## config.mk

```make
export PLATFORM = ihp-sg13g2
export DESIGN_NAME = fp32_mul_post_flat
export DESIGN_NICKNAME = d
export VERILOG_FILES = /design/src/rtl/fp32_mul_post_if.sv /design/src/rtl/fp32_mul_post.sv /design/src/flat_wrapper.sv
export SDC_FILE = /design/constraint.sdc
export NUM_CORES = 1
export LEC_CHECK = 0
export BUFFER_PORTS_ARGS = -buffer_cell sg13g2_buf_2
export CAP_MARGIN = 10
export CORE_ASPECT_RATIO = 0.6
export CORE_UTILIZATION = 60
export DETAILED_ROUTE_END_ITERATION = 10
export GPL_TIMING_DRIVEN = 0
export PLACE_DENSITY = 0.83
export SKIP_LAST_GASP = 1
export SYNTH_ARGS = -nofsm -noshare
export SYNTH_HDL_FRONTEND = slang
export SYNTH_SLANG_ARGS = --single-unit
```

## constraint.sdc

```tcl
create_clock -name clk -period 5.2 [get_ports clk]
set_input_delay 0 -clock clk [delete_from_list [all_inputs] [get_ports clk]]
set_output_delay 0 -clock clk [all_outputs]
set_load 0.02 [all_outputs]
```

## src/rtl/fp32_mul_post_if.sv

```systemverilog
// Handshake bundle between the Booth multiplier output, this post stage and the consumer.
// The master side drives operands and out_ready; the slave side is the post stage.
interface fp32_mul_post_if;
  logic        in_valid;
  logic        in_ready;
  logic [31:0] a_i;
  logic [31:0] b_i;
  logic [31:0] mul_result;
  logic        mul_overflow;
  logic        out_valid;
  logic        out_ready;
  logic [31:0] out_data;
  logic [2:0]  out_exc;

  modport master (
    output in_valid, a_i, b_i, mul_result, mul_overflow, out_ready,
    input  in_ready, out_valid, out_data, out_exc
  );

  modport slave (
    input  in_valid, a_i, b_i, mul_result, mul_overflow, out_ready,
    output in_ready, out_valid, out_data, out_exc
  );
endinterface

```

## src/rtl/fp32_mul_post.sv

```systemverilog
// Generic synchronous circular-buffer FIFO used by the FP32 multiplier post stage.
// Latency: a push is visible at the head one cycle later (no empty bypass).
// Backpressure: full blocks pushes even when a pop happens in the same cycle.
module fp32_mul_post_fifo #(
  parameter int WIDTH = 35,
  parameter int DEPTH = 4,
  localparam int AW   = $clog2(DEPTH),
  localparam int CW   = AW + 1
) (
  input  logic             clk,
  input  logic             rst,
  input  logic             push,
  input  logic [WIDTH-1:0] wdat,
  input  logic             pop,
  output logic [WIDTH-1:0] rdat,
  output logic [CW-1:0]    count,
  output logic             full,
  output logic             empty
);
  logic [WIDTH-1:0] mem [DEPTH];
  logic [AW-1:0]    wr_ptr;
  logic [AW-1:0]    rd_ptr;
  logic             push_ok;
  logic             pop_ok;

  assign full    = (count == CW'(DEPTH));
  assign empty   = (count == '0);
  assign push_ok = push && !full;
  assign pop_ok  = pop && !empty;
  assign rdat    = mem[rd_ptr];

  // Storage is left unreset; the consumer gates the head while empty.
  always_ff @(posedge clk) begin
    if (push_ok) mem[wr_ptr] <= wdat;
  end

  always_ff @(posedge clk) begin
    if (rst) begin
      wr_ptr <= '0;
      rd_ptr <= '0;
      count  <= '0;
    end else begin
      if (push_ok) wr_ptr <= wr_ptr + 1'b1;
      if (pop_ok)  rd_ptr <= rd_ptr + 1'b1;
      case ({push_ok, pop_ok})
        2'b10:   count <= count + 1'b1;
        2'b01:   count <= count - 1'b1;
        default: count <= count;
      endcase
    end
  end
endmodule

// FP32 multiplier post stage: special-case/exponent fix-up, result FIFO, sticky flags.
// Latency: result at FIFO head in the cycle after the accepting edge; 1/cycle throughput.
// Backpressure: in_ready = !full, independent of out_ready; head held while !out_ready.
module fp32_mul_post #(
  parameter int DEPTH = 4
) (
  input  logic                   clk,
  input  logic                   rst,
  fp32_mul_post_if.slave         bus,
  input  logic                   flag_clr,
  output logic [2:0]             sticky_flags,
  output logic [$clog2(DEPTH):0] count
);
  typedef struct packed {
    logic [2:0]  exc;
    logic [31:0] data;
  } entry_t;

  entry_t            in_ent;
  entry_t            head;
  logic              full;
  logic              empty;
  logic              push;
  logic              pop;
  logic [7:0]        ea;
  logic [7:0]        eb;
  logic              s;
  logic              a_nan, b_nan, a_inf, b_inf, a_zero, b_zero;
  logic              n;
  logic signed [9:0] es;
  logic signed [9:0] ef;
  logic              unused_bits;

  assign unused_bits = ^{bus.mul_overflow, bus.mul_result[31]};

  assign ea     = bus.a_i[30:23];
  assign eb     = bus.b_i[30:23];
  assign s      = bus.a_i[31] ^ bus.b_i[31];
  assign a_nan  = (ea == 8'hFF) && (bus.a_i[22:0] != '0);
  assign b_nan  = (eb == 8'hFF) && (bus.b_i[22:0] != '0);
  assign a_inf  = (ea == 8'hFF) && (bus.a_i[22:0] == '0);
  assign b_inf  = (eb == 8'hFF) && (bus.b_i[22:0] == '0);
  assign a_zero = (ea == 8'h00);
  assign b_zero = (eb == 8'h00);

  // The multiplier's normalisation shift shows up as a +1 on its exponent field.
  assign es = signed'({2'b00, ea}) + signed'({2'b00, eb}) - 10'sd127;
  assign n  = (bus.mul_result[30:23] != es[7:0]);
  assign ef = es + signed'({9'b0, n});

  always_comb begin
    in_ent.exc  = 3'b000;
    in_ent.data = {s, ef[7:0], bus.mul_result[22:0]};
    if (a_nan || b_nan || (a_inf && b_zero) || (b_inf && a_zero)) begin
      in_ent.exc  = 3'b100;
      in_ent.data = 32'h7FC0_0000;
    end else if (a_inf || b_inf) begin
      in_ent.data = {s, 8'hFF, 23'h0};
    end else if (a_zero || b_zero) begin
      in_ent.data = {s, 31'h0};
    end else if (ef >= 10'sd255) begin
      in_ent.exc  = 3'b010;
      in_ent.data = {s, 8'hFF, 23'h0};
    end else if (ef <= 10'sd0) begin
      in_ent.exc  = 3'b001;
      in_ent.data = {s, 31'h0};
    end
  end

  assign push = bus.in_valid && bus.in_ready;
  assign pop  = bus.out_valid && bus.out_ready;

  fp32_mul_post_fifo #(
    .WIDTH ($bits(entry_t)),
    .DEPTH (DEPTH)
  ) u_fifo (
    .clk   (clk),
    .rst   (rst),
    .push  (push),
    .wdat  (in_ent),
    .pop   (pop),
    .rdat  (head),
    .count (count),
    .full  (full),
    .empty (empty)
  );

  assign bus.in_ready  = !full;
  assign bus.out_valid = !empty;
  assign bus.out_data  = empty ? 32'h0 : head.data;
  assign bus.out_exc   = empty ? 3'b0  : head.exc;

  // A clear in the same cycle as a flagged push leaves only that push's flags.
  always_ff @(posedge clk) begin
    if (rst) begin
      sticky_flags <= 3'b000;
    end else begin
      sticky_flags <= (flag_clr ? 3'b000 : sticky_flags) | (push ? in_ent.exc : 3'b000);
    end
  end
endmodule

```

## src/flat_wrapper.sv

```systemverilog
// flat-port wrapper written by rule: the top's interface ports become plain ports
module fp32_mul_post_flat 
#(
  parameter int DEPTH = 4
)
  (clk, rst, flag_clr, sticky_flags, count, bus_in_valid, bus_a_i, bus_b_i, bus_mul_result, bus_mul_overflow, bus_out_ready, bus_in_ready, bus_out_valid, bus_out_data, bus_out_exc);
  fp32_mul_post_if bus_i ();
  input  logic clk;
  input  logic rst;
  input  logic flag_clr;
  output logic [2:0] sticky_flags;
  output logic [$clog2(DEPTH):0] count;
  input wire logic [$bits(bus_i.in_valid)-1:0] bus_in_valid;
  input wire logic [$bits(bus_i.a_i)-1:0] bus_a_i;
  input wire logic [$bits(bus_i.b_i)-1:0] bus_b_i;
  input wire logic [$bits(bus_i.mul_result)-1:0] bus_mul_result;
  input wire logic [$bits(bus_i.mul_overflow)-1:0] bus_mul_overflow;
  input wire logic [$bits(bus_i.out_ready)-1:0] bus_out_ready;
  output wire logic [$bits(bus_i.in_ready)-1:0] bus_in_ready;
  output wire logic [$bits(bus_i.out_valid)-1:0] bus_out_valid;
  output wire logic [$bits(bus_i.out_data)-1:0] bus_out_data;
  output wire logic [$bits(bus_i.out_exc)-1:0] bus_out_exc;
  assign bus_i.in_valid = bus_in_valid;
  assign bus_i.a_i = bus_a_i;
  assign bus_i.b_i = bus_b_i;
  assign bus_i.mul_result = bus_mul_result;
  assign bus_i.mul_overflow = bus_mul_overflow;
  assign bus_i.out_ready = bus_out_ready;
  assign bus_in_ready = bus_i.in_ready;
  assign bus_out_valid = bus_i.out_valid;
  assign bus_out_data = bus_i.out_data;
  assign bus_out_exc = bus_i.out_exc;
  fp32_mul_post #(.DEPTH(DEPTH)) u_core (.clk(clk), .rst(rst), .bus(bus_i), .flag_clr(flag_clr), .sticky_flags(sticky_flags), .count(count));
endmodule
```

# --- After elaboration in Yosys (flattened, before gate mapping) ---
# Memory sizes are Yosys's and may differ from the RTL's. A register that Yosys moved wholly into a read port is not among the register bits.
# Index checks and enable logic that the tools add are counted.
classes:
  n_lt_le_gt_ge: 2
  n_shift: 0
  n_mul: 0
  eq_ne: 6
  add_sub_neg: 7
  bitwise_logic: 2
  n_reduce_logical: 25
  n_div: 0
  muxes: 16
ops:
  columns: ["cell", "count"]
  rows:
  - ["32-bit two-way mux", 3]
  - ["23-bit zero test", 2]
  - ["23-bit nonzero test", 2]
  - ["35-bit two-way mux", 1]
  - ["34-bit two-way mux", 1]
  - ["33-bit two-way mux", 1]
  - ["8-bit == test, second input constant", 2]
  - ["8-bit zero test", 2]
  - ["3-bit two-way mux", 5]
  - ["10-bit by 2-bit adder with 10-bit output", 1]
  - ["10-bit by 9-bit >= comparator with 1-bit output, second input constant", 1]
  - ["10-bit by 1-bit <= comparator with 1-bit output, second input constant", 1]
  - ["1-bit logical AND", 10]
  - ["10-bit by 8-bit subtractor with 10-bit output, second input constant", 1]
  - ["8-bit by 8-bit adder with 9-bit output", 1]
  - ["8-bit != test", 1]
  - ["3-bit one-hot mux with 2 select lines", 1]
  - ["1-bit logical OR", 5]
  - ["2-bit by 1-bit adder with 2-bit output, second input constant", 2]
  - ["2-bit two-way mux", 2]
  - ["3-bit by 1-bit adder with 3-bit output, second input constant", 1]
  - ["3-bit == test, second input constant", 1]
  - ["3-bit zero test", 1]
  - ["3-bit OR", 1]
  - ["other kinds (7)", 9]
totals:
  n_memories: 1
  mem_bits_rw: 140
  output_inout_bits: 43
  rom_bits: 0
  inputBits: 102
  latch_bits: 0
  register_bits: 10
  elab_cells: 63
mem_list:
  columns: ["name", "depth", "width", "rd", "rd_clocked_by_memory_dff", "write_ports", "line_no", "text"]
  rows:
  - ["u_core.u_fifo.mem", 4, 35, 1, 1, 1, "fp32_mul_post.sv:20", "logic [WIDTH-1:0] mem [DEPTH];"]

# --- Longest topological paths before layout ---
# Gate-level depths: netlist of run 1.
logic_depth:
  depth_word: 12
  depth_mapped: 19
  mapped_depth_nobuf: 11

# --- Hierarchy ---
# From an unflattened synthesis of run 1, not the netlist that was laid out.
hier_totals:
  cells_unflattened: 681
  hier_area_um2: 15404.0
modules_own_cells:
  columns: ["mod", "instances", "cells_each", "seq_area_each_um2", "area_per_inst_um2"]
  rows:
  - ["fp32_mul_post_fifo", 1, 400, 7299.3, 12303.4]
  - ["fp32_mul_post", 1, 281, 147.0, 3100.6]

# --- Worst setup path before layout of run 1 ---
# Ideal clock, no wire load.
synth_timing:
  path_type: "input-to-reg"
  start: "input port bus_b_i[23]"
  end: "memory u_core.u_fifo.mem[0][0]"
  stages: 16
  t_arrival_ns: 2.030
  setup_slack_ns: 3.053
  setup_ns: 0.116
  n_path_buf: 6
  required_time_ns: 5.084
  path_cell_list: "buf_2 -> xnor2_1 -> nor4_2 -> buf_4 -> a221oi_1 -> nand2b_1 -> a221oi_1 -> mux2_1 -> buf_2 -> mux2_1 -> nand3_1 -> a221oi_1 -> buf_1 -> buf_8 -> buf_8 -> a21o_1"
synth_via:
  elab_chain_len: 10
  word_cells_on_any_way: 22
  classes_between: "add/sub: 3; order compare: 2; eq/ne: 2; mux: 5; reduce/logical: 10"
synth_rtl:
  columns: ["item", "line_no", "text"]
  rows:
  - ["start, declared", "flat_wrapper.sv:15", "input wire logic [$bits(bus_i.b_i)-1:0] bus_b_i;"]
  - ["8-bit by 8-bit adder with 9-bit output", "fp32_mul_post.sv:100", "assign es = signed'({2'b00, ea}) + signed'({2'b00, eb}) - 10'sd127;"]
  - ["10-bit by 8-bit subtractor with 10-bit output", "fp32_mul_post.sv:100", null]
  - ["8-bit != test", "fp32_mul_post.sv:101", "assign n = (bus.mul_result[30:23] != es[7:0]);"]
  - ["10-bit by 2-bit adder with 10-bit output", "fp32_mul_post.sv:102", "assign ef = es + signed'({9'b0, n});"]
  - ["10-bit by 1-bit <= comparator with 1-bit output", "fp32_mul_post.sv:117", "end else if (ef <= 10'sd0) begin"]
  - ["33-bit two-way mux", "fp32_mul_post.sv:117", null]
  - ["34-bit two-way mux", "fp32_mul_post.sv:114", "end else if (ef >= 10'sd255) begin"]
  - ["32-bit two-way mux", "fp32_mul_post.sv:112", "end else if (a_zero || b_zero) begin"]
  - ["32-bit two-way mux", "fp32_mul_post.sv:110", "end else if (a_inf || b_inf) begin"]
  - ["35-bit two-way mux (*)", "fp32_mul_post.sv:107", "if (a_nan || b_nan || (a_inf && b_zero) || (b_inf && a_zero)) begin"]
  - ["end, declared", "fp32_mul_post.sv:20", null]
# Every way passes the cells marked *; elsewhere a longest branch is shown, timed or not.

# --- Worst setup path in the final report of run 1 ---
layout_timing:
  start: "input port bus_b_i[26]"
  end: "memory u_core.u_fifo.mem[3][20]"
# Same word-level chain as after synthesis.

==> results of run 1 <==
==> flip-flops by register name, summed over array words and instances, names as in the netlist, named ones only <==
name,cells
u_core.u_fifo.count,3
u_core.u_fifo.wr_ptr,2
u_core.u_fifo.mem,140
u_core.u_fifo.rd_ptr,2
u_core.sticky_flags,3
==> timing repair <==
action,CTS,global route
setup endpoints to repair,0,0
hold buffers,31,0
hold endpoints to repair,103,0
setup buffers,0,0
==> routing by layer <==
metal / vias to the layer above / share of wire, % / track usage, %
Metal4: 13 / 4.9 / 0.416
Metal3: 374 / 50 / 25.4
Metal5: - / 0.41 / 0.146
Metal2: 4303 / 45 / 30.5
Metal1: 4589 / - / -
==> kinds of logic after synthesis <==
kind of cell           Yosys count  share of synthesized area (%)
AND/OR/NAND/NOR                486                           25.1
AO/OA/AOI/OAI                  226                           14.7
flip-flops                     152                           42.4
buffers and inverters          127                           6.09
multiplexers                    47                           8.84
XOR/XNOR                        33                           2.73
other                            1                         0.0413
==> through the flow <==
stage               util, %  hold WS, ns  setup WS (ns)  instances  power (W)
CTS                    78.9        0.184           1.96       1507    0.00436
floorplan                 -        0.124           3.05       1223    0.00272
finish                 78.9        0.228           1.81       1507    0.00439
global route           78.9        0.218           1.61       1507    0.00453
detailed placement     71.7        0.207           1.58       1419    0.00301
global placement       69.9        0.204           2.50       1349    0.00295
==> cells in the final DEF, fill, tap and decap left out, drive strengths merged <==
cell         instances
buf                350
and2               183
dfrbpq             152
tiehi              152
a21o               107
nand2               63
nor2                53
nor2b               50
o21ai               50
mux4                35
dlygate4sd3         31
inv                 30
a21oi               29
nand3               28
nor4                23
xnor2               22
nor3                21
a22oi               20
a221oi              20
nand2b              14
nand4               14
mux2                12
xor2                11
nand3b               9
or3                  8
or2                  6
and3                 6
and4                 6
or4                  2
==> path summary, 6_finish.rpt <==
kind	from	endpoint	slack, ns	cells past startpoint
hold / removal	bus_b_i[13]	u_core.u_fifo.mem[3][31]	0.23	7
setup reg to reg	u_core.u_fifo.count[0]	u_core.u_fifo.mem[0][6]	3.02	11
hold reg to reg	u_core.u_fifo.mem[1][32]	u_core.u_fifo.mem[1][32]	0.29	2
setup / recovery	bus_b_i[26]	u_core.u_fifo.mem[3][20]	1.81	20
==> power by group through the flow <==
| stage | logic (W) | clock network [W] | registers, W |
|---|---|---|---|
| after floorplan | 0.000641 | 0 | 0.00208 |
| after global placement | 0.000833 | 0 | 0.00211 |
| after detailed placement | 0.000890 | 0 | 0.00212 |
| after CTS | 0.000915 | 0.00133 | 0.00211 |
| after global routing | 0.00100 | 0.00139 | 0.00214 |
| final | 0.000934 | 0.00134 | 0.00212 |
==> worst max-delay path: cells and delay by family <==
family / cells / cell delay, ns
buffers and inverters: 10 / 1.66
and+or+nand+nor: 4 / 0.69
AOI/OAI and AO/OA: 3 / 0.67
muxes: 2 / 0.39
xor gates and xnor gates: 1 / 0.22
==> area by class of cell <==
type	instances	area, um^2
clock buffer	49	1500
sequential	152	7450
inverter	22	120
fill	1160	5960
buffer	105	949
tie	152	1100
multi-input combinational	792	9030
timing repair buffer	227	2160
clock inverter	8	43.5
==> qor.csv, run 1 <==
metric,value,unit
cp.required,5.45,ns
grt_pass1_vias,9664,
routed-via-count,9279,
yosysMostFrequentCell,and2_1,
grt_overflow_total,0,
ios,145,
cp_cell_sequence,buf_2 -> buf_1 -> xnor2_1 -> nor4_2 -> buf_4 -> buf_1 -> nand2_1 -> and2_1 -> a221oi_1 -> mux2_1 -> buf_2 -> mux2_1 -> nand3_1 -> a221oi_1 -> buf_1 -> buf_8 -> buf_1 -> buf_8 -> buf_1 -> a21o_1,
place_area,0.0203,mm^2
n_antenna_cell,0,
die_h,167,um
crit_path_end_kind,flop,
synth_warnings,1,
nets,1603,
p_clk_share,30.4,%
h-tree-depth,5,
wl_metal2,20.6,mm
switching_share,22.6,%
area_delta_synth_final,27.4,%
hp-class,input pin to flop,
place_hpwl,35.1,mm
metal4_length,2.23,mm
n_tap_cell,0,
worstPathArrival,3.64,ns
drt_wl_total,45.7,mm
crit_fanout,8,
postSynthAreaPerCell,16.4,um^2
io_buffers,126,
internal_power,0.00340,W
start_util,62.0,%
status,finished with violations,
netlist_top_cells_area,"dfrbpq_1 42%, and2_1 9.5%, a21o_1 7.7%",
fin_area,0.0224,mm^2
drc,0,
rsz0062_at_grt,no,
grt_pass1_wl,69.6,mm
p_leak,539,nW
finClkSkew,0.00509,ns
place_congestion,0.480,
tightest_slew,0.499,ns
hold_viol,0,
p_sw,0.000991,W
setup_viol,0,
synth_commonest_cells,"183 x and2_1, 152 x dfrbpq_1, 107 x a21o_1",
grt_max_degree,17,
critPathSlowestCell,buf_1,
clkSinkCount,152,
netlist_area,0.0176,mm^2
cts-root-buf,buf_8,
wire_per_inst,30.3,um
cts_tree,built,
fin_crit,3.39,ns
rows,34,
yosys.area.top_type,dfrbpq_1,
viasPerCell,6.16,
crit_path_start_kind,input pin,
cap_violations,0,
fp.coreArea,0.0283,mm^2
antenna_left,0,
cp_common_cell,buf_1,
fin_tns_setup,0,ns
final.period_utilization,65.2,%
combPwrFrac,21.3,%
antenna_found_initial,0,
cellPowerDensity,196,mW/mm^2
irDropWorstVdd,5.76,mV
ys.flop_type,dfrbpq_1,
ys_ff_latch,152,
cts_inserted_buffers,49,
die_w,256,um
pwr-share-seq,48.3,%
cts_resized,0,
grtUsageTotal,14.0,%
synth_top_area_share,42.4,%
metal3_length,22.6,mm
synth_cells,1072,
cts_buffer_depth,3,
slew_viol_final,0,
clk_transition_reported_paths,0.03,ns
relSlewSlack,80.1,%
dr.pass1.iters,4,
ys_types,34,
fmax,0.295,GHz
yosysSeqAreaShare,42.4,%
worst-setup-path-type,input pin to flop,
violations,fanout limit,
drv_fanout,1,
clk_latency,0.37,ns
drive_above_1_share,13.5,%
slowest_delay,0.29,ns
drtIter0Drc,598,
die-area,0.0428,mm^2
Note: power is estimated with default switching activity, not from simulation.
==> run 2: changes to the inputs <==
- CORE_UTILIZATION: 60 -> 59
- PLACE_DENSITY: 0.83 -> 0.82
- clock period: 5.2 -> 3.4 ns (I/O delays scaled with it)
==> run 2 against run 1 <==
The run still ends with fanout limit unresolved; register-to-register slack got worse by 1.8 ns; critical endpoint is now u_core.u_fifo.mem[3][6]; sequential cell count unchanged; combinational power grew 52%; clock power up 54%; wire length shrank 0.92%; global-route usage decreased by 0.37 points; sequential power increased by 53%; via count shrank 0.50%.
==> qor.csv, run 2 (same netlist as run 1, synthesis figures left out) <==
metric,value,unit
critPathBufInv,12,
crit_path_end_kind,flop,
place_hpwl,34.9,mm
die-area,0.0434,mm^2
n_antenna_cell,0,
nets,1602,
hold_end,u_core.u_fifo.mem[1][25],
cp_common_cell,buf_1,
cp.required,3.65,ns
combPwrFrac,21.2,%
worstReg2RegEnd,u_core.u_fifo.mem[0][8],
final_common_cell,and2_1,
n_tap_cell,0,
wire_per_inst,30.0,um
die_w,258,um
grt_pass1_vias,9670,
drtIter0Drc,640,
antenna_found_initial,0,
dr.pass1.iters,5,
drt_wl_total,45.2,mm
fin_ws,0.120,ns
drv_fanout,1,
reg2reg_from,u_core.u_fifo.count[0],
crit_fanout,8,
p_clk_share,30.6,%
fp.coreArea,0.0286,mm^2
pwr-share-seq,48.2,%
fillCellCount,1204,
ff_latch_area,0.00745,mm^2
hp-class,input pin to flop,
cap_violations,0,
slew_viol_final,0,
grt_pass1_wl,68.5,mm
top_regs,"u_core.u_fifo.mem x140, u_core.sticky_flags x3, u_core.u_fifo.count x3",
largest_register_ffs,140,
cts_buffer_depth,3,
switching_share,22.7,%
h-tree-depth,5,
worstPathArrival,3.53,ns
cellPowerDensity,301,mW/mm^2
p_leak,549,nW
critPathSlowestCell,a221oi_1,
cpLargestDelayFamily,buffers and inverters,
final.period_utilization,96.5,%
cp_cell_sequence,buf_2 -> buf_1 -> xnor2_1 -> nor4_2 -> buf_4 -> buf_1 -> and2_1 -> buf_2 -> and2_1 -> a22oi_1 -> a21o_1 -> a221oi_1 -> buf_2 -> buf_1 -> nand3_1 -> o21ai_1 -> a221oi_1 -> buf_1 -> buf_8 -> buf_2 -> buf_8 -> buf_1 -> a21o_1,
cts_tree,built,
grt_overflow_total,0,
place_congestion,0.493,
regMostFlops,u_core.u_fifo.mem,
utilization,78.2,%
tightest_slew,0.522,ns
multiInputGateArea,0.00903,mm^2
grtUsageTotal,13.6,%
clk_latency,0.37,ns
drc,0,
p_sw,0.00152,W
ios,145,
cts_inserted_buffers,49,
layout_common_cells,"183 x and2_1, 152 x dfrbpq_1, 152 x tiehi",
cts-root-buf,buf_8,
rows,34,
clkSinkCount,152,
internal_power,0.00520,W
grt_max_degree,17,
rsz0062_at_grt,no,
violations,fanout limit,
area_delta_synth_final,27.3,%
drive_above_1_share,13.6,%
status,finished with violations,
total_power,0.00672,W
relSlewSlack,79.2,%
fin_crit,3.28,ns
io_buffers,126,
rrSetupSlack,1.27,ns
slowest_delay,0.29,ns
post-place-ws,-0.204,ns
hold_viol,0,
irDropWorstVdd,7.76,mV
clk_transition_reported_paths,0.03,ns
worst-setup-path-type,input pin to flop,
viasPerCell,6.13,
setup_viol,0,
fmax,0.305,GHz
hold_start,bus_b_i[25],
holdPathStages,5,
crit_path_start_kind,input pin,
die_h,169,um
routed-via-count,9233,
start_util,61.5,%
antenna_left,0,
r2r_cells,11,
path_depth,23,
finClkSkew,0.00696,ns
==> run 2: changes by cell type in the layout (fill, tap and decap cells not counted) <==
| cell | before | now |
|---|---|---|
| nand2_1 | 63 | 62 |
| dlygate4sd3_1 | 31 | 30 |
| buf_1 | 150 | 149 |
| nand2_2 | 0 | 1 |
| buf_2 | 140 | 141 |
==> run 2: worst max-delay path by stage <==
stage / slack, ns / from / endpoint
final: 0.12 / bus_b_i[26] / u_core.u_fifo.mem[3][6]
after detailed placement: -0.20 / bus_b_i[26] / u_core.u_fifo.mem[3][5]
after CTS: 0.16 / bus_b_i[26] / u_core.u_fifo.mem[2][22]
after global routing: 0.02 / bus_a_i[26] / u_core.u_fifo.mem[2][22]
after global placement: 0.70 / bus_b_i[23] / u_core.u_fifo.mem[3][3]
after floorplan: 1.25 / bus_b_i[23] / u_core.u_fifo.mem[0][0]
==> run 2: metrics by stage <==
step / hold slack (ns) / instance area [um^2] / setup TNS [ns] / cells
2_1_floorplan: 0.124 / 18600 / 0 / 1223
3_3_place_gp: 0.202 / 19800 / 0 / 1349
3_5_place_dp: 0.217 / 20300 / -8.41 / 1419
4_1_cts: 0.168 / 22300 / 0 / 1506
5_1_grt: 0.213 / 22300 / 0 / 1506
6_report: 0.205 / 22300 / 0 / 1506
==> run 2: final cells by class <==
type / count / area share [%]
multi-input combinational: 792 / 40.4
sequential: 152 / 33.3
timing repair buffer: 226 / 9.59
clock buffer: 49 / 6.73
tie: 152 / 4.94
buffer: 105 / 4.25
inverter: 22 / 0.536
clock inverter: 8 / 0.195
==> run 2: repair_timing <==
| action | in CTS | in global routing |
|---|---|---|
| setup buffers | 0 | 0 |
| gates resized for setup | 0 | 2 |
| hold buffers | 30 | 0 |
| hold endpoints to repair | 103 | 0 |
| endpoints found under the setup margin | 0 | 48 |
==> run 2: metal layers <==
layer	vias to the layer above	GRT usage (%)	wire length, um
Metal1	4591	-	-
Metal2	4271	29.5	21000
Metal3	337	24.5	22100
Metal4	34	0.349	1640
Metal5	-	0.505	524
==> run 2: worst register-to-register path: cells and delay by family (launching register included) <==
| kind | cells | stage delay, ns |
|---|---|---|
| buf+inv | 5 | 0.99 |
| simple gates | 5 | 0.73 |
| flops | 1 | 0.17 |
| compound gates | 1 | 0.12 |
==> run 2: power by group through the flow <==
stage | clock network [W] | registers (W) | logic (W)
6_report | 0.00206 | 0.00324 | 0.00142
5_1_grt | 0.00214 | 0.00327 | 0.00152
4_1_cts | 0.00204 | 0.00323 | 0.00140
3_5_place_dp | 0 | 0.00325 | 0.00136
3_3_place_gp | 0 | 0.00323 | 0.00128
2_1_floorplan | 0 | 0.00319 | 0.000980
==> run 3: changes to the inputs <==
- CORE_UTILIZATION: 59 -> 60
- CTS_BUF_LIST: not set -> sg13g2_buf_4 sg13g2_buf_8
- PLACE_DENSITY: 0.82 -> 0.83
==> run 3 against run 2 <==
The run still ends with fanout limit unresolved; clock skew fell by 0.00069 ns; final area shrank 1.7%; sequential share of layout area up 0.57 points; first-iteration DRC count down 15%.
==> qor.csv, run 3 (same netlist as run 1, synthesis figures left out) <==
metric,value,unit
crit_path_start_kind,input pin,
grt_overflow_total,0,
ios,145,
layout_common_cells,"183 x and2_1, 152 x dfrbpq_1, 152 x tiehi",
die_w,256,um
cts_tree,built,
grt_max_degree,17,
die_h,167,um
fin_crit,3.23,ns
p_sw,0.00144,W
hold_viol,0,
cellPowerDensity,287,mW/mm^2
hp-class,input pin to flop,
nets,1602,
start_util,62.0,%
viasPerCell,6.07,
violations,fanout limit,
status,finished with violations,
fp.coreArea,0.0283,mm^2
area_delta_synth_final,25.1,%
metal3_length,22.3,mm
fin_tns_setup,0,ns
antenna_found_initial,0,
combPwrFrac,22.5,%
worst-setup-path-type,input pin to flop,
fillCellCount,1226,
final.period_utilization,95.0,%
largest_register_ffs,140,
dp_cells,1419,
grtUsageTotal,13.7,%
utilization,77.6,%
fin_area,0.0220,mm^2
fin_ws,0.170,ns
grt_pass1_vias,9588,
cts_inserted_buffers,49,
rsz0062_at_grt,no,
switching_share,22.9,%
crit_path_end_kind,flop,
metal4_length,1.87,mm
place_area,0.0203,mm^2
dr.pass1.iters,5,
pwr-share-seq,51.4,%
wl_metal2,20.4,mm
rows,34,
io_buffers,126,
slew_viol_final,0,
p_clk_share,26.1,%
n_antenna_cell,0,
cts-root-buf,buf_8,
place_hpwl,35.1,mm
grt_pass1_wl,68.4,mm
worstPathArrival,3.41,ns
drtIter0Drc,543,
crit_fanout,8,
regMostFlops,u_core.u_fifo.mem,
drt_wl_total,44.7,mm
final_common_cell,and2_1,
clkSinkCount,152,
wire_per_inst,29.7,um
fmax,0.310,GHz
fin_cells,1506,
relSlewSlack,81.8,%
drv_fanout,1,
drc,0,
internal_power,0.00485,W
setup_viol,0,
die-area,0.0428,mm^2
cts_buffer_depth,3,
routed-via-count,9134,
post-place-ws,-0.219,ns
place_congestion,0.480,
clk_latency,0.30,ns
irDropWorstVdd,4.19,mV
top_regs,"u_core.u_fifo.mem x140, u_core.sticky_flags x3, u_core.u_fifo.count x3",
finClkSkew,0.00628,ns
h-tree-depth,5,
clk_transition_reported_paths,0.03,ns
tightest_slew,0.457,ns
cp.required,3.58,ns
n_tap_cell,0,
drive_above_1_share,13.6,%
p_leak,546,nW
cap_violations,0,
antenna_left,0,
-- run 3: changes by cell type in the layout (fill, tap and decap cells not counted) --
| cell | previous run | this run |
|---|---|---|
| buf_2 | 141 | 142 |
| dlygate4sd3_1 | 30 | 27 |
| buf_8 | 42 | 58 |
| nand2_1 | 62 | 63 |
| buf_16 | 16 | 0 |
| nand2_2 | 1 | 0 |
| buf_1 | 149 | 151 |
-- run 3: layer usage --
metal,global-route usage (%),share of wire (%),vias to the layer above
Metal3,25.3,50,372
Metal5,0.0890,0.51,-
Metal1,-,-,4591
Metal4,0.314,4.2,20
Metal2,29.6,46,4151
-- run 3: path summary, 6_finish.rpt --
check / start / end / slack [ns] / cells past startpoint
max: bus_b_i[26] / u_core.u_fifo.mem[2][2] / 0.17 / 20
min: bus_in_valid / u_core.u_fifo.count[1] / 0.02 / 5
max reg2reg: u_core.u_fifo.count[0] / u_core.u_fifo.mem[2][32] / 1.26 / 11
min reg2reg: u_core.u_fifo.mem[3][32] / u_core.u_fifo.mem[3][32] / 0.29 / 2
-- run 3: final cells by class --
class,count,area (um^2),share of cell area [%]
tie cells,152,1100,5.02
repair buffers,226,2120,9.64
inverters,22,120,0.545
clock buffers,49,1160,5.26
plain buffers,105,949,4.32
flip-flops and latches,152,7450,33.9
clock inverters,8,43.5,0.198
multi-input cells,792,9030,41.1
-- run 3: critical path, cell delays in order --
cell	delay (ns)
buf_2	0.07
buf_1	0.20
xnor2_1	0.17
nor4_2	0.19
buf_4	0.16
buf_1	0.18
nand2_1	0.23
and2_1	0.13
a221oi_1	0.24
mux2_1	0.22
buf_2	0.11
mux2_1	0.17
nand3_1	0.13
a221oi_1	0.25
buf_1	0.15
buf_8	0.09
buf_2	0.18
buf_8	0.13
buf_1	0.24
a21o_1	0.18
-- run 3: per-stage QoR --
stage / hold slack (ns) / total power [W]
3_5_place_dp: 0.207 / 0.00461
3_3_place_gp: 0.204 / 0.00451
6_report: 0.0194 / 0.00629
4_1_cts: 0.00443 / 0.00626
2_1_floorplan: 0.124 / 0.00417
5_1_grt: 0.0131 / 0.00652
-- run 3: timing repair --
item                                    in CTS  in global routing
gates resized for setup                      0                  1
endpoints found under the setup margin       0                 48
setup buffers                                0                  3
hold buffers                                27                  0
endpoints found under the hold margin       97                  0
-- run 3: power groups by stage --
stage                     clock network [W]  registers [W]  logic [W]
after global routing                0.00172        0.00327    0.00152
after floorplan                           0        0.00319   0.000980
after global placement                    0        0.00323    0.00127
after detailed placement                  0        0.00325    0.00136
final                               0.00164        0.00324    0.00141
after CTS                           0.00164        0.00323    0.00139
